Note: the PDK is modified. The flow below ran on IHP SG13G2 with a modified .lib file, in which the cells' delays, pin capacitances and power were randomly rescaled. The results are therefore not those of the original IHP SG13G2. The other PDK files (.lef, .gds, wire RC) are unchanged.

`src/rtl/uart_pkg.sv`:
```
// Constants and FSM encoding shared by the UART receiver and transmitter.
package uart_pkg;

    localparam int unsigned DATA_BITS            = 8;
    localparam int unsigned CLKS_PER_BIT_DEFAULT = 10416;

    typedef enum logic [2:0] {
        StIdle,
        StStart,
        StData,
        StStop,
        StBreak
    } uart_state_e;

endpackage

```
`src/rtl/rx_sync.sv`:
```
// Two-flop synchroniser for asynchronous inputs.
// It resets high, which is the idle level of a UART line.
module rx_sync (
    input  logic clk,
    input  logic rst_n,
    input  logic d,
    output logic q
);

    logic s1_q;

    always_ff @(posedge clk or negedge rst_n) begin
        if (!rst_n) begin
            s1_q <= 1'b1;
            q    <= 1'b1;
        end else begin
            s1_q <= d;
            q    <= s1_q;
        end
    end

endmodule

```
`src/rtl/uart_receiver.sv`:
```
// 8N1 UART receiver: synchronises RxD, finds the start bit and samples each bit at mid-bit.
// It emits a one-cycle valid pulse for a good frame, or a frame_err pulse when the stop bit is low.
module uart_receiver
    import uart_pkg::*;
#(
    parameter int unsigned CLKS_PER_BIT = CLKS_PER_BIT_DEFAULT
) (
    input  logic                 clk,
    input  logic                 rst_n,
    input  logic                 RxD,
    output logic [DATA_BITS-1:0] data,
    output logic                 valid,
    output logic                 frame_err,
    output logic                 busy
);

    localparam int unsigned CNT_W = $clog2(CLKS_PER_BIT);
    localparam int unsigned IDX_W = $clog2(DATA_BITS);
    localparam logic [CNT_W-1:0] HALF = CNT_W'(CLKS_PER_BIT / 2 - 1);
    localparam logic [CNT_W-1:0] LAST = CNT_W'(CLKS_PER_BIT - 1);
    localparam logic [IDX_W-1:0] LAST_BIT = IDX_W'(DATA_BITS - 1);

    logic rx_s;

    uart_state_e          state_q, state_d;
    logic [CNT_W-1:0]     cnt_q, cnt_d;
    logic [IDX_W-1:0]     bit_idx_q, bit_idx_d;
    logic [DATA_BITS-1:0] shift_q, shift_d;
    logic [DATA_BITS-1:0] data_q, data_d;
    logic                 valid_q, valid_d;
    logic                 frame_err_q, frame_err_d;
    logic                 busy_q;

    rx_sync u_rx_sync (
        .clk   (clk),
        .rst_n (rst_n),
        .d     (RxD),
        .q     (rx_s)
    );

    always_comb begin
        state_d     = state_q;
        cnt_d       = cnt_q;
        bit_idx_d   = bit_idx_q;
        shift_d     = shift_q;
        data_d      = data_q;
        valid_d     = 1'b0;
        frame_err_d = 1'b0;

        unique case (state_q)
            StIdle: begin
                if (!rx_s) begin
                    state_d = StStart;
                    cnt_d   = '0;
                end
            end
            StStart: begin
                // Recheck the line at mid start bit so that short glitches are ignored.
                if (cnt_q == HALF) begin
                    cnt_d = '0;
                    if (!rx_s) begin
                        state_d   = StData;
                        bit_idx_d = '0;
                    end else begin
                        state_d = StIdle;
                    end
                end else begin
                    cnt_d = cnt_q + 1'b1;
                end
            end
            StData: begin
                if (cnt_q == LAST) begin
                    shift_d   = {rx_s, shift_q[DATA_BITS-1:1]};
                    cnt_d     = '0;
                    bit_idx_d = bit_idx_q + 1'b1;
                    if (bit_idx_q == LAST_BIT) begin
                        state_d = StStop;
                    end
                end else begin
                    cnt_d = cnt_q + 1'b1;
                end
            end
            StStop: begin
                // Leave at mid stop bit so that a start edge right after it is not missed.
                if (cnt_q == LAST) begin
                    cnt_d = '0;
                    if (rx_s) begin
                        data_d  = shift_q;
                        valid_d = 1'b1;
                        state_d = StIdle;
                    end else begin
                        frame_err_d = 1'b1;
                        state_d     = StBreak;
                    end
                end else begin
                    cnt_d = cnt_q + 1'b1;
                end
            end
            StBreak: begin
                if (rx_s) begin
                    state_d = StIdle;
                end
            end
            default: begin
                state_d = StIdle;
            end
        endcase
    end

    always_ff @(posedge clk or negedge rst_n) begin
        if (!rst_n) begin
            state_q     <= StIdle;
            cnt_q       <= '0;
            bit_idx_q   <= '0;
            shift_q     <= '0;
            data_q      <= '0;
            valid_q     <= 1'b0;
            frame_err_q <= 1'b0;
            busy_q      <= 1'b0;
        end else begin
            state_q     <= state_d;
            cnt_q       <= cnt_d;
            bit_idx_q   <= bit_idx_d;
            shift_q     <= shift_d;
            data_q      <= data_d;
            valid_q     <= valid_d;
            frame_err_q <= frame_err_d;
            busy_q      <= (state_d != StIdle);
        end
    end

    assign data      = data_q;
    assign valid     = valid_q;
    assign frame_err = frame_err_q;
    assign busy      = busy_q;

endmodule
```
`config.mk`:
```
export PLATFORM = ihp-sg13g2
export DESIGN_NAME = uart_receiver
export DESIGN_NICKNAME = d
export VERILOG_FILES = /design/src/rtl/uart_pkg.sv /design/src/rtl/rx_sync.sv /design/src/rtl/uart_receiver.sv
export SDC_FILE = /design/constraint.sdc
export NUM_CORES = 1
export LEC_CHECK = 0
export BUFFER_PORTS_ARGS = -buffer_cell sg13g2_buf_2
export CAP_MARGIN = 20
export CORE_ASPECT_RATIO = 2
export CORE_MARGIN = 20
export CORE_UTILIZATION = 40
export CTS_CLUSTER_DIAMETER = 50
export CTS_CLUSTER_SIZE = 4
export DETAILED_ROUTE_END_ITERATION = 7
export HOLD_SLACK_MARGIN = 0.1
export LIB_FILES = /design/modified/sg13g2_stdcell_typ_1p20V_25C.lib
export SLEW_MARGIN = 20
export SYNTH_ARGS = -nofsm -noshare
export SYNTH_HDL_FRONTEND = slang
export SYNTH_SLANG_ARGS = --single-unit
```
`constraint.sdc`:
```
create_clock -name clk -period 3.9 [get_ports clk]
set_clock_uncertainty 0.2 [all_clocks]
set_input_delay 0.195 -clock clk [delete_from_list [all_inputs] [get_ports clk]]
set_output_delay 0.195 -clock clk [all_outputs]
set_load 0.1 [all_outputs]
```
`ihp-sg13g2_excerpts/config.mk`:
```
# From ihp-sg13g2/config.mk (excerpt)
# The design's config.mk overrides what is set with ?=.
export DONT_USE_CELLS += \
sg13g2_lgcp_1 \
sg13g2_sighold \
sg13g2_slgcp_1 \
sg13g2_dfrbp_2
export CORE_MARGIN ?= 17.5
export PLACE_DENSITY ?= 0.65
export MIN_ROUTING_LAYER    ?= Metal2
export MAX_ROUTING_LAYER    ?= Metal5
```
`ihp-sg13g2_excerpts/tech.lef`:
```
# From ihp-sg13g2/lef/sg13g2_tech.lef (excerpt)
LAYER Metal2
  TYPE ROUTING ;
  DIRECTION VERTICAL ;
  PITCH 0.48 ;
  WIDTH 0.20 ;
END Metal2
LAYER Metal3
  TYPE ROUTING ;
  DIRECTION HORIZONTAL ;
  PITCH 0.42 ;
  WIDTH 0.20 ;
END Metal3
LAYER Metal4
  TYPE ROUTING ;
  DIRECTION VERTICAL ;
  PITCH 0.48 ;
  WIDTH 0.20 ;
END Metal4
LAYER Metal5
  TYPE ROUTING ;
  DIRECTION HORIZONTAL ;
  PITCH 0.42 ;
  WIDTH 0.20 ;
END Metal5
# From ihp-sg13g2/lef/sg13g2_stdcell.lef (excerpt)
SITE CoreSite
  CLASS CORE ;
  SIZE 0.48 BY 3.78 ;
END CoreSite
```
`ihp-sg13g2_excerpts/setRC.tcl`:
```
# From ihp-sg13g2/setRC.tcl (excerpt)
# kohm/um and pF/um, for estimates until the routed wires are extracted.
set_layer_rc -layer Metal2 -resistance 2.53519E-03 -capacitance 1.69121E-04
set_layer_rc -layer Metal3 -resistance 1.54329E-03 -capacitance 1.82832E-04
set_layer_rc -layer Metal4 -resistance 6.31424E-04 -capacitance 1.66454E-04
set_layer_rc -layer Metal5 -resistance 6.84051E-04 -capacitance 8.57431E-05
set_wire_rc -signal -resistance 2.07259E-03 -capacitance 1.73072E-04
set_wire_rc -clock -resistance 2.48603E-03 -capacitance 1.44812E-04
```
`ihp-sg13g2_excerpts/modified/cells.lib`:
```
/* Modified .lib (not the original IHP SG13G2 values) */
/* An excerpt, not the whole library; the values are the modified ones that the flow read. It holds,
   for a selection of cell families, the type with the most total area after synthesis of the first
   run. It also covers part of the worst setup path after layout of the first run. Delay tables are
   given for some arcs of that path, cut to the rows and columns near its slews and loads. Of an
   arc's conditions, only those that set its delay on the path are kept. Further tables are
   examples, with their first few index points only. Everything else is left out. */
/* /design/modified/sg13g2_stdcell_typ_1p20V_25C.lib (modified) */
library (sg13g2_stdcell_typ_1p20V_25C) {
  delay_model : table_lookup;
  capacitive_load_unit (1,pf);
  leakage_power_unit : "1pW";
  time_unit : "1ns";
  voltage_unit : "1V";
  nom_voltage : 1.2;
  power_lut_template (POWER_7x7ds1) {
    variable_1 : input_transition_time;
    variable_2 : total_output_net_capacitance;
  }
  lu_table_template (TIMING_DELAY_7x7ds1) {
    variable_1 : input_net_transition;
    variable_2 : total_output_net_capacitance;
  }
  power_lut_template (passive_POWER_7x1ds1) {
    variable_1 : input_transition_time;
  }
  cell (sg13g2_a21oi_1) {
    area : 9.072;
    cell_leakage_power : 66.3967;
    pin (Y) {
      direction : "output";
      function : "!((A1*A2)+B1)";
      timing () {
        related_pin : "A1";
        timing_sense : negative_unate;
        timing_type : combinational;
        cell_rise (TIMING_DELAY_7x7ds1) {
          index_1 ("0.0186, 0.0966, 0.174");
          index_2 ("0.001, 0.0234");
          values ( \
            "0.0304916, 0.116157", \
            "0.0472211, 0.137255", \
            "0.0563788, 0.154994" \
          );
        }
      }
    }
    pin (A1) {
      direction : "input";
      capacitance : 0.00232072;
    }
    pin (A2) {
      direction : "input";
      capacitance : 0.00234811;
    }
    pin (B1) {
      direction : "input";
      capacitance : 0.00221628;
    }
  }
  cell (sg13g2_and2_1) {
    area : 9.072;
    cell_leakage_power : 93.5748;
    pin (X) {
      direction : "output";
      function : "(A*B)";
      timing () {
        related_pin : "B";
        timing_sense : positive_unate;
        timing_type : combinational;
        cell_rise (TIMING_DELAY_7x7ds1) {
          index_1 ("0.0966, 0.174, 0.3294");
          index_2 ("0.001, 0.0234, 0.039");
          values ( \
            "0.0773543, 0.130275, 0.163446", \
            "0.0933736, 0.147204, 0.180419", \
            "0.116481, 0.17223, 0.205385" \
          );
        }
      }
    }
    pin (A) {
      direction : "input";
      capacitance : 0.00205947;
    }
    pin (B) {
      direction : "input";
      capacitance : 0.00205426;
    }
  }
  cell (sg13g2_buf_1) {
    area : 7.2576;
    pin (X) {
      direction : "output";
      function : "A";
      timing () {
        related_pin : "A";
        timing_sense : positive_unate;
        timing_type : combinational;
        cell_fall (TIMING_DELAY_7x7ds1) {
          index_1 ("0.0186, 0.0966, 0.174");
          index_2 ("0.039, 0.0648, 0.108");
          values ( \
            "0.102797, 0.144121, 0.213225", \
            "0.127501, 0.168858, 0.237971", \
            "0.142936, 0.184403, 0.253488" \
          );
        }
      }
    }
    pin (A) {
      direction : "input";
      capacitance : 0.00217285;
    }
  }
  cell (sg13g2_buf_4) {
    area : 14.5152;
    cell_leakage_power : 296.872;
    pin (X) {
      direction : "output";
      function : "A";
    }
    pin (A) {
      direction : "input";
      capacitance : 0.00355406;
    }
  }
  cell (sg13g2_dfrbpq_1) {
    area : 48.9888;
    cell_leakage_power : 326.73;
    pin (Q) {
      direction : "output";
      function : "IQ";
      timing () {
        related_pin : "CLK";
        timing_sense : non_unate;
        timing_type : rising_edge;
        cell_rise (TIMING_DELAY_7x7ds1) {
          index_1 ("0.0186, 0.0966");
          index_2 ("0.001, 0.0234, 0.039, 0.0648");
          values ( \
            "0.137555, 0.194969, 0.233087, 0.296333", \
            "0.170617, 0.228538, 0.266758, 0.329688" \
          );
        }
      }
    }
    pin (CLK) {
      direction : "input";
      capacitance : 0.00243732;
      internal_power () {
        rise_power (passive_POWER_7x1ds1) {
          index_1 ("0.0186, 0.0966, 0.174");
          values ( \
            "0.00695948, 0.00671611, 0.00673275" \
          );
        }
      }
    }
    pin (D) {
      direction : "input";
      capacitance : 0.00124927;
    }
    pin (RESET_B) {
      direction : "input";
      capacitance : 0.00447626;
    }
    ff (IQ,IQN) {
      clear : "RESET_B'";
      clocked_on : "CLK";
      next_state : "D";
    }
  }
  cell (sg13g2_inv_1) {
    area : 5.4432;
    cell_leakage_power : 39.692;
    pin (Y) {
      direction : "output";
      function : "!(A)";
      timing () {
        related_pin : "A";
        timing_sense : negative_unate;
        timing_type : combinational;
        cell_rise (TIMING_DELAY_7x7ds1) {
          index_1 ("0.0186, 0.0966");
          index_2 ("0.001, 0.0234, 0.039");
          values ( \
            "0.0121332, 0.0500892, 0.0756008", \
            "0.0235017, 0.0751536, 0.101682" \
          );
        }
      }
    }
    pin (A) {
      direction : "input";
      capacitance : 0.00249468;
    }
  }
  cell (sg13g2_mux2_1) {
    area : 18.144;
    cell_leakage_power : 201.998;
    pin (X) {
      direction : "output";
      function : "(!S*A0)+(S*A1)";
      timing () {
        related_pin : "S";
        timing_sense : positive_unate;
        timing_type : combinational;
        when : "(!A0 * A1)";
        cell_fall (TIMING_DELAY_7x7ds1) {
          index_1 ("0.0966, 0.174");
          index_2 ("0.001, 0.0234");
          values ( \
            "0.105427, 0.155663", \
            "0.122123, 0.173381" \
          );
        }
      }
      internal_power () {
        related_pin : "S";
        rise_power (POWER_7x7ds1) {
          index_1 ("0.0186, 0.0966");
          index_2 ("0.001, 0.0234");
          values ( \
            "0.0100752, 0.0104977", \
            "0.00997383, 0.0103749" \
          );
        }
      }
    }
    pin (A0) {
      direction : "input";
      capacitance : 0.00286397;
    }
    pin (A1) {
      direction : "input";
      capacitance : 0.00297115;
    }
    pin (S) {
      direction : "input";
      capacitance : 0.00520182;
    }
  }
  cell (sg13g2_nand2_1) {
    area : 7.2576;
    cell_leakage_power : 77.1833;
    pin (Y) {
      direction : "output";
      function : "!(A*B)";
      internal_power () {
        related_pin : "B";
        rise_power (POWER_7x7ds1) {
          index_1 ("0.0186, 0.0966");
          index_2 ("0.001, 0.0234");
          values ( \
            "0.00157288, 0.00169185", \
            "0.00144987, 0.00158208" \
          );
        }
      }
    }
    pin (A) {
      direction : "input";
      capacitance : 0.00323224;
    }
    pin (B) {
      direction : "input";
      capacitance : 0.00333549;
    }
  }
  cell (sg13g2_nand4_1) {
    area : 10.8864;
    pin (Y) {
      direction : "output";
      function : "!(A*B*C*D)";
      timing () {
        related_pin : "C";
        timing_sense : negative_unate;
        timing_type : combinational;
        cell_fall (TIMING_DELAY_7x7ds1) {
          index_1 ("0.0966, 0.174, 0.3294");
          index_2 ("0.001, 0.0234");
          values ( \
            "0.089114, 0.244037", \
            "0.104349, 0.266195", \
            "0.126851, 0.305992" \
          );
        }
      }
    }
    pin (A) {
      direction : "input";
      capacitance : 0.00321555;
    }
    pin (B) {
      direction : "input";
      capacitance : 0.00337158;
    }
    pin (C) {
      direction : "input";
      capacitance : 0.00339256;
    }
    pin (D) {
      direction : "input";
      capacitance : 0.00335926;
    }
  }
  cell (sg13g2_nor2_1) {
    area : 7.2576;
    cell_leakage_power : 36.4863;
    pin (Y) {
      direction : "output";
      function : "!(A+B)";
    }
    pin (A) {
      direction : "input";
      capacitance : 0.00288865;
    }
    pin (B) {
      direction : "input";
      capacitance : 0.00277311;
    }
  }
  cell (sg13g2_nor4_2) {
    area : 21.7728;
    pin (Y) {
      direction : "output";
      function : "!(A+B+C+D)";
      timing () {
        related_pin : "C";
        timing_sense : negative_unate;
        timing_type : combinational;
        cell_rise (TIMING_DELAY_7x7ds1) {
          index_1 ("0.174, 0.3294");
          index_2 ("0.001, 0.0468, 0.078");
          values ( \
            "0.110107, 0.35021, 0.505811", \
            "0.129282, 0.39155, 0.548612" \
          );
        }
      }
    }
    pin (A) {
      direction : "input";
      capacitance : 0.00547094;
    }
    pin (B) {
      direction : "input";
      capacitance : 0.0054313;
    }
    pin (C) {
      direction : "input";
      capacitance : 0.00538846;
    }
    pin (D) {
      direction : "input";
      capacitance : 0.00525727;
    }
  }
  cell (sg13g2_o21ai_1) {
    area : 9.072;
    cell_leakage_power : 86.1152;
    pin (Y) {
      direction : "output";
      function : "!((A1+A2)*B1)";
      timing () {
        related_pin : "A1";
        timing_sense : negative_unate;
        timing_type : combinational;
        cell_rise (TIMING_DELAY_7x7ds1) {
          index_1 ("0.0186, 0.0966");
          index_2 ("0.001, 0.0234, 0.039");
          values ( \
            "0.043447, 0.145358, 0.21514", \
            "0.0619764, 0.166421, 0.236387" \
          );
        }
      }
    }
    pin (A1) {
      direction : "input";
      capacitance : 0.00374242;
    }
    pin (A2) {
      direction : "input";
      capacitance : 0.00370807;
    }
    pin (B1) {
      direction : "input";
      capacitance : 0.00356269;
    }
  }
  cell (sg13g2_or2_1) {
    area : 9.072;
    cell_leakage_power : 55.1496;
    pin (X) {
      direction : "output";
      function : "(A+B)";
      timing () {
        related_pin : "A";
        timing_sense : positive_unate;
        timing_type : combinational;
        cell_rise (TIMING_DELAY_7x7ds1) {
          index_1 ("0.0186, 0.0966");
          index_2 ("0.001, 0.0234");
          values ( \
            "0.0400204, 0.0868621", \
            "0.0664066, 0.11362" \
          );
        }
      }
    }
    pin (A) {
      direction : "input";
      capacitance : 0.00214781;
    }
    pin (B) {
      direction : "input";
      capacitance : 0.00199849;
    }
  }
  cell (sg13g2_xnor2_1) {
    area : 14.5152;
    cell_leakage_power : 146.075;
    pin (Y) {
      direction : "output";
      function : "!(A^B)";
      timing () {
        related_pin : "A";
        timing_sense : non_unate;
        timing_type : combinational;
        cell_rise (TIMING_DELAY_7x7ds1) {
          index_1 ("0.0186, 0.0966");
          index_2 ("0.001, 0.0234, 0.039");
          values ( \
            "0.0478686, 0.164045, 0.243185", \
            "0.0721053, 0.192353, 0.271814" \
          );
        }
      }
    }
    pin (A) {
      direction : "input";
      capacitance : 0.00618397;
    }
    pin (B) {
      direction : "input";
      capacitance : 0.00559714;
    }
  }
}
```
# results with the modified .lib
# ---- Word-level counts from Yosys, hierarchy flattened
# Cells that the tools add are included.
dict set report totals {
  reg_bits 41
  latch_bits 0
  ram_bits 0
  rom_bits 0
  input_bits 3
  wordCells 55
  mem_count 0
}
dict set report classes {
  addsub 2
  n_mul 0
  div_mod_pow 0
  n_lt_le_gt_ge 0
  eq_ne 11
  n_shift 0
  n_mux 23
  bitwise_logic 0
  reduce_logical 9
}
# operator n
set ops {}
lappend ops {{$mux W14} 3}
lappend ops {{$pmux W14 S3} 1}
lappend ops {{$mux W3} 10}
lappend ops {{$pmux W3 S5} 1}
lappend ops {{$add A14 B1 Y14 const B} 1}
lappend ops {{$eq A14 B13 Y1 const B} 1}
lappend ops {{$eq A14 B14 Y1 const B} 1}
lappend ops {{$ne A2 B2 Y1 const B} 4}
lappend ops {{$eq A3 B2 Y1 const B} 2}
lappend ops {{$eq A3 B3 Y1 const B} 2}
lappend ops {{$mux W1} 6}
lappend ops {{$pmux W3 S2} 1}
lappend ops {{$reduce_bool A3 Y1} 2}
lappend ops {{$reduce_and A2 Y1} 2}
lappend ops {{$reduce_and A4 Y1} 1}
lappend ops {{$add A3 B1 Y3 const B} 1}
lappend ops {{$eq A3 B1 Y1 const B} 1}
lappend ops {{$logic_not A3 Y1} 1}
lappend ops {{$reduce_and A3 Y1} 1}
lappend ops {{$mux W2} 1}
lappend ops {{$reduce_bool A2 Y1} 1}
lappend ops {{$reduce_or A2 Y1} 1}

# ---- Logic depth before layout (Yosys ltp)
# Gate-level depths: netlist of the first run.
dict set report depth {
  depth_word 5
  ltp_mapped 7
}

# ---- Modules after synthesis
# A second synthesis of the first run with hierarchy kept.
dict set report unflattened {
  hier_cells 180
  area_unflattened_um2 3523.5
}
# mod instances cells_each area_per_inst_um2 seq_area_each_um2
set modules_own_cells {}
lappend modules_own_cells {uart_receiver 1 176 3411.0 1910.6}
lappend modules_own_cells {rx_sync 1 4 112.5 98.0}

# ---- Worst setup path after synthesis of the first run
# Ideal clock, no wire load.
dict set report synth_timing {
  path_kind {register to register}
  startpoint {register cnt_q[0]}
  endpoint {register data_q[0] (netlist: data[0])}
  t_arrival_ns 0.973
  required_ns 3.595
  slack_ns 2.621
  stages_incl_launch_ff 8
  cell_sequence {dfrbpq_1 nand4_1 nor4_2 and2_1 buf_8 nand4_1 buf_4 mux2_1}
}
dict set report synth_between {
  elab_chain_cells 2
}
# item line_no
set synth_lines {}
lappend synth_lines {{start, declared} uart_receiver.sv:26} ;# logic [CNT_W-1:0] cnt_q, cnt_d;
lappend synth_lines {{start signal, assigned} uart_receiver.sv:122} ;# cnt_q <= cnt_d;
lappend synth_lines {{$eq A14 B14 Y1} uart_receiver.sv:85} ;# if (cnt_q == LAST) begin
lappend synth_lines {{$reduce_and A3 Y1 (no line)} n/a}
lappend synth_lines {{end signal, assigned} uart_receiver.sv:125} ;# data_q <= data_d;
lappend synth_lines {{end, declared} uart_receiver.sv:29} ;# logic [DATA_BITS-1:0] data_q, data_d;
# No other way between the ends.
# A chain may end at the register's enable or synchronous reset.

# ---- Final worst setup path of the first run
dict set report layout_timing {
  startpoint {register cnt_q[0]}
  endpoint {register data_q[1] (netlist: data[1])}
}
# Same word-level chain as after synthesis.

# ---- The excerpt's cells in the synthesized netlist of the first run
# cell n total_area_um2
set synth_cells_by_type {}
lappend synth_cells_by_type {dfrbpq_1 41 2008.5}
lappend synth_cells_by_type {mux2_1 17 308.4}
lappend synth_cells_by_type {nand2_1 14 101.6}
lappend synth_cells_by_type {nor2_1 14 101.6}
lappend synth_cells_by_type {nand4_1 8 87.1}
lappend synth_cells_by_type {xnor2_1 6 87.1}
lappend synth_cells_by_type {o21ai_1 9 81.6}
lappend synth_cells_by_type {a21oi_1 7 63.5}
lappend synth_cells_by_type {nor4_2 2 43.5}
lappend synth_cells_by_type {inv_1 7 38.1}
lappend synth_cells_by_type {and2_1 4 36.3}
lappend synth_cells_by_type {or2_1 4 36.3}
lappend synth_cells_by_type {buf_4 2 29.0}
lappend synth_cells_by_type {buf_1 2 14.5}
lappend synth_cells_by_type {{types not in the excerpt (13)} 44 475.4}
lappend synth_cells_by_type {total 181 3512.7}

# ---- Slew, load and delay along the final worst setup path of the first run
# With extracted wires. A load is pins plus wire; the timer also models wire resistance, so a delay can differ from the table's value at that load.
dict set report layout_launch {
  path_kind {register to register}
  launch_clk_at_ns 0.1561
}
# cell arc edge_in_out wire_delay_in_ns in_slew_ns fanout load_pF arc_delay_ns t_out_ns
set layout_path_arcs {}
lappend layout_path_arcs {dfrbpq_1 {CLK -> Q} {rise -> rise} 0.0000 0.0320 7 0.0301 0.2171 0.3732}
lappend layout_path_arcs {nand4_1 {C -> Y} {rise -> fall} 0.0002 0.1124 3 0.0166 0.2010 0.5745}
lappend layout_path_arcs {nor4_2 {C -> Y} {fall -> rise} 0.0001 0.1804 5 0.0200 0.2109 0.7855}
lappend layout_path_arcs {and2_1 {B -> X} {rise -> rise} 0.0002 0.1922 5 0.0236 0.1504 0.9361}
lappend layout_path_arcs {nand4_1 {D -> Y} {rise -> fall} 0.0002 0.0802 2 0.0068 0.1272 1.0635}
lappend layout_path_arcs {buf_1 {A -> X} {fall -> fall} 0.0000 0.0989 8 0.0544 0.1520 1.2155}
lappend layout_path_arcs {mux2_1 {S -> X} {fall -> fall} 0.0006 0.1244 1 0.0092 0.1298 1.3459}
lappend layout_path_arcs {dlygate4sd3_1 {A -> X} {fall -> fall} 0.0001 0.0390 1 0.0083 0.2848 1.6309}
dict set report layout_path_end {
  t_arrival_ns 1.6310
  required_ns 3.7512
  slack_ns 2.1202
}

# results with the modified .lib
==> summary.txt, run 1 <==
Power
  – Reg power frac: ~65%
  – Switching pwr: ~150 µW
  – PD cells: roughly 140 mW/mm²
  – Clock power frac: 25.9%
  – Design Power: ~640 µW
  – Peak supply drop: 1.63 mV
  – Int Power: roughly 480 µW
  – Switching part of the total power: around a quarter
  – Combinational share of power: 9.5%
  – Leak: approximately 0.19 µW

Synth
  – Largest cells by area after synthesis: dfrbpq_1, mux2_1, nand2_1
  – Syn_nets: ~180
  – Post-synthesis instance total: 181
  – Syn avg cell area: between 15 and 20 µm²
  – Post-synthesis sequential element count: slightly above 40
  – Synth top area share: 57.2%
  – Post-synthesis cell type count: 27
  – Register area share after synthesis: between 50 and 60%
  – Synth warn: 1
  – Synthesized area: approximately 0.0035 mm²
  – Area leader, netlist: dfrbpq_1

Placement
  – I/O Buffers: 13
  – GPL Wtd Cong: 0.462
  – Hpwl dp: slightly above 4 mm
  – Area post-placement: around 0.0036 mm²

Finish
  – Ratio of cells with drive above 1 in the final layout: between 10% and 20%
  – Nets: roughly 250
  – Area Overhead vs Synth: 24.8%
  – Final Cell Area: 0.00439 mm²
  – Filler cells: between 400 and 500
  – Ant diodes: 0

STA
  – Max-slew violation count: 0
  – Max-fanout violation count: 0
  – Final hold vios: 0
  – Fin crit period: ~1800 ps
  – Max_slew headroom: 89.9%
  – Slew @ Worst Pin: about 250 ps
  – RSZ-0062 raised after global routing: false
  – # setup viols final: 0
  – Sum of negative setup slack: 0 ps
  – Fmax: roughly 560 MHz
  – Fin crit share: a little under half

Floorplanning
  – Die Y: around 170 µm
  – Tap Cells: 0
  – Core area: approximately 0.0085 mm²
  – Starting density of the core: between 40 and 50%
  – Die X: between 100 and 150 µm
  – Row Count: 34
  – Top Ports: 14
  – Die Area: 0.0183 mm²

CTS
  – Clock Pin Slew Worst Setup and Hold Paths: ~30 ps
  – Root buffer cell: buf_4
  – Clock Sink Count: 41
  – CTS tree: done
  – H-tree lvl count: 3
  – CTS max path bufs: 2
  – # Post-CTS Setup Buffers: 0
  – Clock buffer count from CTS: 9
  – Cts repair resizes: 0
  – Worst skew pair latency: ~160 ps

Worst hold path
  – Hold Path End: cnt_q[9]
  – HP Class: flip-flop to flip-flop
  – Hold Path Depth: 2
  – Hold Startpoint: cnt_q[9]

Global route
  – Gr usage total: approximately 5.1%
  – Number of global-route vias before repair: 1456
  – Largest net degree at the start of global routing: 9
  – First-pass GRT wire length: about 9.5 mm
  – Initial antenna violation count: 0
  – GRT overflow: 0

Critical path
  – Worst Setup End Kind: flip-flop
  – Critical Path AT: roughly 1600 ps
  – Worst r2r src: cnt_q[0]
  – Crit path max fanout: 8
  – Kind of critical path: flip-flop to flip-flop
  – Req. time, crit path: about 3800 ps
  – Startpoint types: flip-flop
  – R2R depth: 7
  – R2R Setup Slk: about 2100 ps
  – FF-to-FF End: data[1]

Route
  – Routed len/inst: 24.3 µm
  – Metal2 WL: about 3.7 mm
  – Vias: between 1500 and 2000
  – Wire length on Metal3: 2.09 mm
  – Metal4 WL: 252 µm
  – Pre-Repair DR Iteration Count: 4
  – DRC Markers: 0
  – Final wirelength: 6.03 mm
  – Vias per cell: roughly 6.3
  – Post-route ant nets: 0
  – DR iter-0 viols: 133

Run status
  – Status: completed

Flow run
  – Max-Cap Viols: 0
-- cell usage after synthesis, drive strengths merged --
master,number
nand3b,3
a21oi,7
nor3,4
xor2,4
inv,7
mux2,17
nor2b,5
o21ai,9
nor2,14
buf,6
xnor2,6
nand3,10
nand2,14
nor4,7
nand4,8
and2,4
dfrbpq,41
or3,1
and4,1
nand2b,8
or2,4
and3,1
-- through the flow --
stage	setup WS, ps	util (%)	instances	hold slack [ps]
final	2120	51.9	248	109
after global routing	2050	51.9	248	133
after CTS	2170	51.9	248	108
after detailed placement	2430	42.8	197	-38.9
after global placement	2470	42.8	197	-39.0
after floorplan	2620	-	181	-39.5
-- placed cells by master, fill, tap and decap left out, types with 4 or more instances in the layout --
| master | count |
|---|---|
| buf_1 | 9 |
| a21oi_1 | 7 |
| dlygate4sd3_1 | 35 |
| nand2_1 | 14 |
| and2_1 | 4 |
| buf_2 | 20 |
| buf_4 | 9 |
| or2_1 | 4 |
| mux2_1 | 17 |
| o21ai_1 | 9 |
| dfrbpq_1 | 41 |
| inv_1 | 7 |
| nand4_1 | 8 |
| xnor2_1 | 6 |
| nor2b_1 | 5 |
| nand2b_1 | 8 |
| nor4_1 | 5 |
| nor2_1 | 14 |
| xor2_1 | 4 |
| nand3_1 | 10 |
-- state kept, by name, summed over array words and instances, names as in the netlist --
name and flops:
bit_idx_q 3, u_rx_sync.q 1, valid 1, frame_err 1, shift_q 8, cnt_q 14
u_rx_sync.s1_q 1, state_q 3, data 8, busy 1
-- area by class of cell --
cell class,count,area [µm²],area share [%]
Clock buffer,16,194,4.43
Inverter,7,38.1,0.869
Multi-Input combinational cell,127,1390,31.7
Sequential cell,41,2010,45.8
Timing Repair Buffer,57,755,17.2
-- repair_timing --
action | 4_1_cts | 5_1_grt
hold buffers | 35 | 0
endpoints found under the hold margin | 30 | 0
setup endpoints to repair | 0 | 0
-- logic make-up after synthesis --
family                    after synthesis  share of synthesized area [%]
and+or+nand+nor                        84                           22.5
DFF                                    41                           57.2
muxes                                  17                           8.78
AOI/OAI and AO/OA                      16                           4.13
buffers and inverters                  13                           3.25
xor gates and xnor gates               10                           4.13
-- routing by layer --
| layer | vias up | share of wire, % | GRT usage, % |
|---|---|---|---|
| Metal4 | 0 | 4.2 | 0 |
| Metal1 | 788 | - | - |
| Metal2 | 710 | 61 | 15.9 |
| Metal3 | 52 | 35 | 5.80 |
| Metal5 | - | 0 | 0 |
-- worst max-delay path, stage by stage (launching register included) --
cell,delay [ps]
dfrbpq_1,220
nand4_1,200
nor4_2,210
and2_1,150
nand4_1,130
buf_1,150
mux2_1,130
dlygate4sd3_1,280
-- worst max path at each step --
| stage | from | to | slack (ps) | cells after the start |
|---|---|---|---|---|
| floorplan | cnt_q[0] | data[0] | 2620 | 7 |
| global placement | cnt_q[0] | data[7] | 2470 | 6 |
| detailed placement | cnt_q[0] | data[7] | 2430 | 6 |
| CTS | cnt_q[0] | data[4] | 2170 | 7 |
| global route | cnt_q[0] | data[1] | 2050 | 7 |
| finish | cnt_q[0] | data[1] | 2120 | 7 |
-- power by group through the flow --
stage	logic (µW)	clock network [µW]	registers [µW]
after floorplan	43.6	0	399
after global placement	50.7	0	413
after detailed placement	51.7	0	414
after CTS	60.8	166	410
after global routing	68.6	191	415
final	60.6	165	410
(Power assumes the default switching activity.)
==> inputs of run 2 (changes only) <==
Settings changed: ABC_AREA set to 1.
Clock period 3.9 ns to 1.6 ns, I/O delays scaled along.
# results with the modified .lib
==> run 2 against run 1 <==
Non-clock buffer count grew 7. Die area decreased by 2.5%. Synthesized cell count up 19%. Sequential cell count stayed put. Final cell count rose by 19%. Largest cell class unchanged.
==> summary.txt, run 2 <==
Run status
  – Status: completed

Placement
  – Hpwl dp: 4.16 mm (+3.4%)
  – GPL Wtd Cong: 0.477 (+3.4%)
  – Area post-placement: 0.00357 mm² (-1.4%)
  – Post-Place Setup Slack: 241 ps (-2190 ps)
  – Post-placement cell count: 238 (+21%)
  – I/O Buffers: 13 (unchanged)

CTS
  – Clock Sink Count: 41 (unchanged)
  – Clock Pin Slew Worst Setup and Hold Paths: 30 ps (about the same)
  – CTS tree: done
  – Worst skew pair latency: 150 ps (about the same)
  – H-tree lvl count: 3 (unchanged)
  – Root buffer cell: buf_4
  – CTS max path bufs: 2 (unchanged)
  – Clock buffer count from CTS: 9 (unchanged)

Floorplanning
  – Die Y: 170 µm (-1.4%)
  – Core area: 0.00808 mm² (-4.4%)
  – Tap Cells: 0 (unchanged)
  – Die X: 105 µm (-1.1%)
  – Row Count: 33 (-2.9%)
  – Top Ports: 14 (unchanged)
  – Starting density of the core: 41.9% (+0.32 points)
  – Die Area: 0.0179 mm² (-2.5%)

Finish
  – Ant diodes: 0 (unchanged)
  – Max reg flops: 14 (unchanged)
  – Fin util: 54.4% (+2.5 points)
  – Commonest cells after routing, fill and taps aside: inv_1, dfrbpq_1, dlygate4sd3_1
  – Top reg by flops: cnt_q
  – Final Cell Area: 0.00440 mm² (+0.25%)
  – Nets: 292 (+19%)
  – Ratio of cells with drive above 1 in the final layout: 13.6% (+0.70 points)
  – Non-Filler Instances: 294 (+19%)
  – Most common cell after layout, fill and taps aside: inv_1
  – Area Overhead vs Synth: 29.8%

Synth
  – Register area share after synthesis: 59.3% (+2.1 points)
  – Top cells by count, synth: inv_1, dfrbpq_1, nor2_1
  – Area leader, netlist: dfrbpq_1
  – Syn_nets: 219 (+19%)
  – Post-synthesis instance total: 216 (+19%)
  – Synth warn: 1 (unchanged)
  – Post-synthesis sequential element count: 41 (unchanged)
  – Largest cells by area after synthesis: dfrbpq_1, inv_1, nor2_1
  – Primary FF master, synth: dfrbpq_1
  – Post-synthesis cell type count: 23 (-15%)
  – Syn avg cell area: 15.7 µm² (-19%)
  – Synth top area share: 59.3% (+2.1 points)
  – Synthesized area: 0.00339 mm² (-3.6%)
  – Count leader, synth: inv_1

Global route
  – Gr usage total: 5.20% (+0.11 points)
  – Initial antenna violation count: 0 (unchanged)
  – GRT overflow: 0 (unchanged)
  – Largest net degree at the start of global routing: 9 (unchanged)
  – Number of global-route vias before repair: 1590 (+9.2%)
  – First-pass GRT wire length: 9.86 mm (+3.8%)

STA
  – Max-slew violation count: 0 (unchanged)
  – Max-fanout violation count: 0 (unchanged)
  – # setup viols final: 0 (unchanged)
  – Max_slew headroom: 88.9% (-1.0 points)
  – Sum of negative setup slack: 0 ps (unchanged)
  – Final WS setup: 107 ps (-2010 ps)
  – Fmax: 670 MHz (+19%)
  – Final hold vios: 0 (unchanged)
  – Fin crit period: 1490 ps (-287 ps)
  – Slew @ Worst Pin: 279 ps (+25.4 ps)
  – Fin crit share: 93.3% (+48 points)
  – RSZ-0062 raised after global routing: false

Worst hold path
  – HP Class: flip-flop to flip-flop
  – Hold Path Depth: 2 (unchanged)

Critical path
  – Slowest CP cell: dlygate4sd3_1
  – Worst Setup End Kind: flip-flop
  – Critical Path, Cell by Cell: nand2_2, nor3_2, inv_1, nor2_2, nand2_2, nor2_2, buf_1, buf_1, nand2_1, o21ai_1, dlygate4sd3_1
  – Critical Path AT: 1340 ps (-290 ps)
  – Startpoint types: flip-flop
  – R2R depth: 11 (+4)
  – Crit path depth: 11 (+4)
  – Worst stage delay on the critical path: 270 ps (about the same)
  – CP top delay family: buffers and inverters
  – Crit path max fanout: 8 (unchanged)
  – Req. time, crit path: 1450 ps (-2300 ps)
  – Crit path buffers/inverters: 4 (+2)
  – Kind of critical path: flip-flop to flip-flop

Power
  – PD cells: 351 mW/mm² (+140%)
  – Peak supply drop: 6.51 mV (+300%)
  – Leak: 0.168 µW (-11%)

Route
  – Vias per cell: 5.55 (-11%)
  – Pre-Repair DR Iteration Count: 4 (unchanged)
  – DR iter-0 viols: 99 (-26%)
  – Metal2 WL: 3.74 mm (+1.5%)
  – Metal4 WL: 290 µm (+15%)
  – Vias: 1633 (+5.4%)
  – Post-route ant nets: 0 (unchanged)
  – DRC Markers: 0 (unchanged)
  – Max Used Layer: Metal4
  – Wire length on Metal3: 2.02 mm (-3.5%)
  – Final wirelength: 6.05 mm (+0.32%)
  – Routed len/inst: 20.6 µm (-15%)

Flow run
  – Max-Cap Viols: 0 (unchanged)
==> run 2: repair_timing <==
item	4_1_cts	5_1_grt
hold buffers	36	0
endpoints found under the setup margin	0	5
hold endpoints to repair	49	0
resized for setup	0	4
setup buffers	0	4
==> run 2: layout make-up <==
class,instances,area (µm²)
Fill cell,455,3690
Inverter,51,278
Timing Repair Buffer,64,816
Sequential cell,41,2010
Clock buffer,16,194
Multi-Input combinational cell,122,1100
==> run 2: logic make-up (layout without fill, tap and decap cells) <==
family                 after synthesis  after routing  share of synthesized area (%)
AO/OA/AOI/OAI                       38             38                           10.6
XOR/XNOR                             1              1                          0.429
AND/OR/NAND/NOR                     83             83                           21.1
buffers and inverters               53            131                           8.63
flip-flops                          41             41                           59.3
==> run 2: power by group <==
group	internal (µW)	total [µW]	switching, µW
Combinational	84.8	188	104
Sequential	929	959	30.0
Clock	174	395	221
==> run 2: worst reg2reg max path, stage delays in order, from the launching register on <==
cell and delay (ps):
dfrbpq_1 170, nand2_2 70, nor3_2 110, inv_1 40, nor2_2 60, nand2_2 70
nor2_2 120, buf_1 100, buf_1 120, nand2_1 60, o21ai_1 20, dlygate4sd3_1 270
==> run 2: layer usage <==
metal / GRT usage (%) / up-vias
Metal5: 0 / -
Metal4: 0.248 / 0
Metal3: 6.01 / 45
Metal2: 15.9 / 723
Metal1: - / 865
==> run 2: metrics by stage <==
stage	total power, µW	hold slack (ps)
after detailed placement	1110	-39.8
final	1540	102
after floorplan	1060	-81.1
after global placement	1100	-42.0
after global routing	1640	125
after CTS	1560	101
==> run 2: final timing paths <==
path,from,endpoint,slack (ps)
max reg2reg,cnt_q[0],shift_q[4],110
max in group asynchronous,rst_n,cnt_q[11],720
min,bit_idx_q[1],state_q[0],100
min reg2reg,bit_idx_q[1],state_q[0],100
max,cnt_q[0],shift_q[4],110
min in group asynchronous,rst_n,shift_q[4],150
==> inputs of run 3 (changes only) <==
Settings changed: SYNTH_HIERARCHICAL set to 1.
# results with the modified .lib
==> run 3 against run 2 <==
Global-route usage is 0.28 points higher. Sequential power about the same. Combinational power up 3%. Register-to-register slack hardly changed. Clock power up 1%. Critical endpoint is now shift_q[3]. Largest cell class unchanged. Highest routed layer is now Metal5.
==> summary.txt, run 3 <==
Run status
  – Status: completed

Synth
  – Post-synthesis cell type count: 22 (-4.3%)
  – Syn avg cell area: 15.6 µm² (-0.72%)
  – Synth warn: 4 (+3)
  – Post-synthesis sequential element count: 41 (unchanged)
  – Register area share after synthesis: 56.9% (-2.5 points)
  – Area leader, netlist: dfrbpq_1
  – Primary FF master, synth: dfrbpq_1
  – Largest cells by area after synthesis: dfrbpq_1, inv_1, nor2_1
  – Synth top area share: 56.9% (-2.5 points)
  – Synthesized area: 0.00353 mm² (+4.3%)
  – Top cells by count, synth: inv_1, dfrbpq_1, nor2_1
  – Post-synthesis instance total: 227 (+5.1%)
  – Count leader, synth: inv_1
  – Syn_nets: 230 (+5.0%)

Route
  – Metal2 WL: 4.02 mm (+7.6%)
  – Wire length on Metal3: 2.15 mm (+6.4%)
  – Vias per cell: 5.80 (+4.4%)
  – Pre-Repair DR Iteration Count: 4 (unchanged)
  – DR iter-0 viols: 119 (+20%)
  – Post-route ant nets: 0 (unchanged)
  – Vias: 1809 (+11%)
  – Routed len/inst: 21.2 µm (+3.0%)
  – Final wirelength: 6.61 mm (+9.3%)
  – DRC Markers: 0 (unchanged)
  – Metal4 WL: 421 µm (+45%)

Placement
  – Post-placement cell count: 247 (+3.8%)
  – GPL Wtd Cong: 0.470 (-1.6%)
  – I/O Buffers: 13 (unchanged)
  – Hpwl dp: 4.54 mm (+9.1%)

Finish
  – Reg area: 0.00201 mm² (unchanged)
  – Ratio of cells with drive above 1 in the final layout: 11.9% (-1.7 points)
  – Most common cell after layout, fill and taps aside: dlygate4sd3_1
  – Max reg flops: 14 (unchanged)
  – Area Overhead vs Synth: 32.6%
  – Commonest cells after routing, fill and taps aside: dlygate4sd3_1, inv_1, dfrbpq_1
  – Filler cells: 487 (+7.0%)
  – Ant diodes: 0 (unchanged)
  – Nets: 310 (+6.2%)
  – Top reg by flops: cnt_q
  – Area of the multi-input gates: 0.00124 mm² (+12%)
  – Non-Filler Instances: 312 (+6.1%)

Worst hold path
  – Hold Startpoint: cnt_q[8]
  – HP Class: flip-flop to flip-flop

Floorplanning
  – Starting density of the core: 41.5% (-0.39 points)
  – Row Count: 34 (+3.0%)
  – Die Area: 0.0184 mm² (+3.0%)
  – Top Ports: 14 (unchanged)
  – Tap Cells: 0 (unchanged)
  – Die X: 106 µm (+1.3%)
  – Die Y: 173 µm (+1.6%)
  – Core area: 0.00851 mm² (+5.3%)

STA
  – Fin crit share: 92.8% (-0.45 points)
  – Slew @ Worst Pin: 232 ps (-46.6 ps)
  – Max-fanout violation count: 0 (unchanged)
  – # setup viols final: 0 (unchanged)
  – Final hold vios: 0 (unchanged)
  – Min Hold Slack: 106 ps (+4.56 ps)
  – Fmax: 673 MHz (+0.48%)
  – RSZ-0062 raised after global routing: false
  – Fin crit period: 1490 ps (-7.19 ps)
  – Max_slew headroom: 90.7% (+1.9 points)
  – Sum of negative setup slack: 0 ps (unchanged)
  – Max-slew violation count: 0 (unchanged)

Power
  – Leak: 0.175 µW (+4.5%)
  – PD cells: 332 mW/mm² (-5.4%)
  – Peak supply drop: 4.52 mV (-31%)
  – Design Power: 1550 µW (+0.77%)

Global route
  – Gr usage total: 5.49% (+0.28 points)
  – Number of global-route vias before repair: 1734 (+9.1%)
  – First-pass GRT wire length: 10.8 mm (+9.8%)
  – GR Util Metal4: 0.458% (+0.21 points)
  – Metal2 usage: 16.5% (+0.55 points)
  – Metal3 track demand over resource: 6.15% (+0.14 points)
  – Initial antenna violation count: 0 (unchanged)
  – Grt peak-use layer: Metal2
  – Largest net degree at the start of global routing: 9 (unchanged)
  – GRT overflow: 0 (unchanged)

CTS
  – Clock buffer count from CTS: 9 (unchanged)
  – Clock Pin Slew Worst Setup and Hold Paths: 30 ps (about the same)
  – CTS max path bufs: 2 (unchanged)
  – H-tree lvl count: 3 (unchanged)
  – Cts repair resizes: 0 (unchanged)
  – Worst skew pair latency: 160 ps (about the same)
  – CTS tree: done
  – Clock Sink Count: 41 (unchanged)
  – Root buffer cell: buf_4

Critical path
  – Worst Setup End Kind: flip-flop
  – Worst setup path startpoint: cnt_q[1]
  – Worst r2r src: cnt_q[1]
  – Startpoint types: flip-flop
  – Crit path max fanout: 8 (unchanged)
  – Critical Path AT: 1340 ps (about the same)
  – Req. time, crit path: 1460 ps (about the same)
  – Kind of critical path: flip-flop to flip-flop

Flow run
  – Max-Cap Viols: 0 (unchanged)
[run 3: changes by cell type after synthesis, moves of 4 or more]
cell,delta
nand2_1,+4
inv_1,-4
nor2_1,+4
a21oi_1,-11
nand3_1,+7
a21o_1,+8
[run 3: layer usage]
layer / vias to the layer above / part of all wire, %
Metal5: - / 0.32
Metal1: 933 / -
Metal3: 55 / 33
Metal4: 3 / 6.4
Metal2: 818 / 61
[run 3: report_power, final]
| group | internal [µW] | switching (µW) |
|---|---|---|
| clock network | 174 | 225 |
| logic | 84.2 | 109 |
| registers | 930 | 32.0 |
[run 3: layout make-up]
cell class                      count  area share, %
Sequential cell                    41           42.9
Timing Repair Buffer               71           20.8
Inverter                           49           5.77
Multi-Input combinational cell    135           26.4
Clock buffer                       16           4.14
[run 3: final timing paths]
check,endpoint,slack [ps],cells past startpoint
worst max-delay path,shift_q[3],110,10
worst min-delay path,cnt_q[8],110,3
worst min register to register,cnt_q[8],110,3
min in group asynchronous,state_q[2],160,2
worst max register to register,shift_q[3],110,10
max in group asynchronous,cnt_q[3],690,4
[run 3: metrics by stage]
step / cell area, µm² / worst slack [ps] / util [%]
final: 4680 / 115 / 55.0
after global routing: 4680 / 41.9 / 55.0
after CTS: 4680 / 83.6 / 54.9
after global placement: 3700 / 274 / 43.4
after detailed placement: 3700 / 273 / 43.4
after floorplan: 3530 / 464 / -
[run 3: cells by family after synthesis]
kind of cell           Yosys count  share of synthesized area, %
AO/OA/AOI/OAI                   37                          10.5
XOR/XNOR                         2                         0.822
buffers and inverters           51                          8.17
flip-flops                      41                          56.9
AND/OR/NAND/NOR                 96                          23.6
[run 3: timing repair]
action                     4_1_cts  5_1_grt
setup buffers                    0        1
hold endpoints to repair        51        0
hold buffers                    48        0
setup endpoints to repair        0        2
[run 3: worst max-delay path, stage by stage, from the launching register on]
cell	delay (ps)
dfrbpq_1	170
nand2_2	70
nor3_2	110
inv_1	50
nor4_2	170
nand2_1	60
inv_1	30
buf_1	140
nand2_1	90
o21ai_1	30
dlygate4sd3_1	270
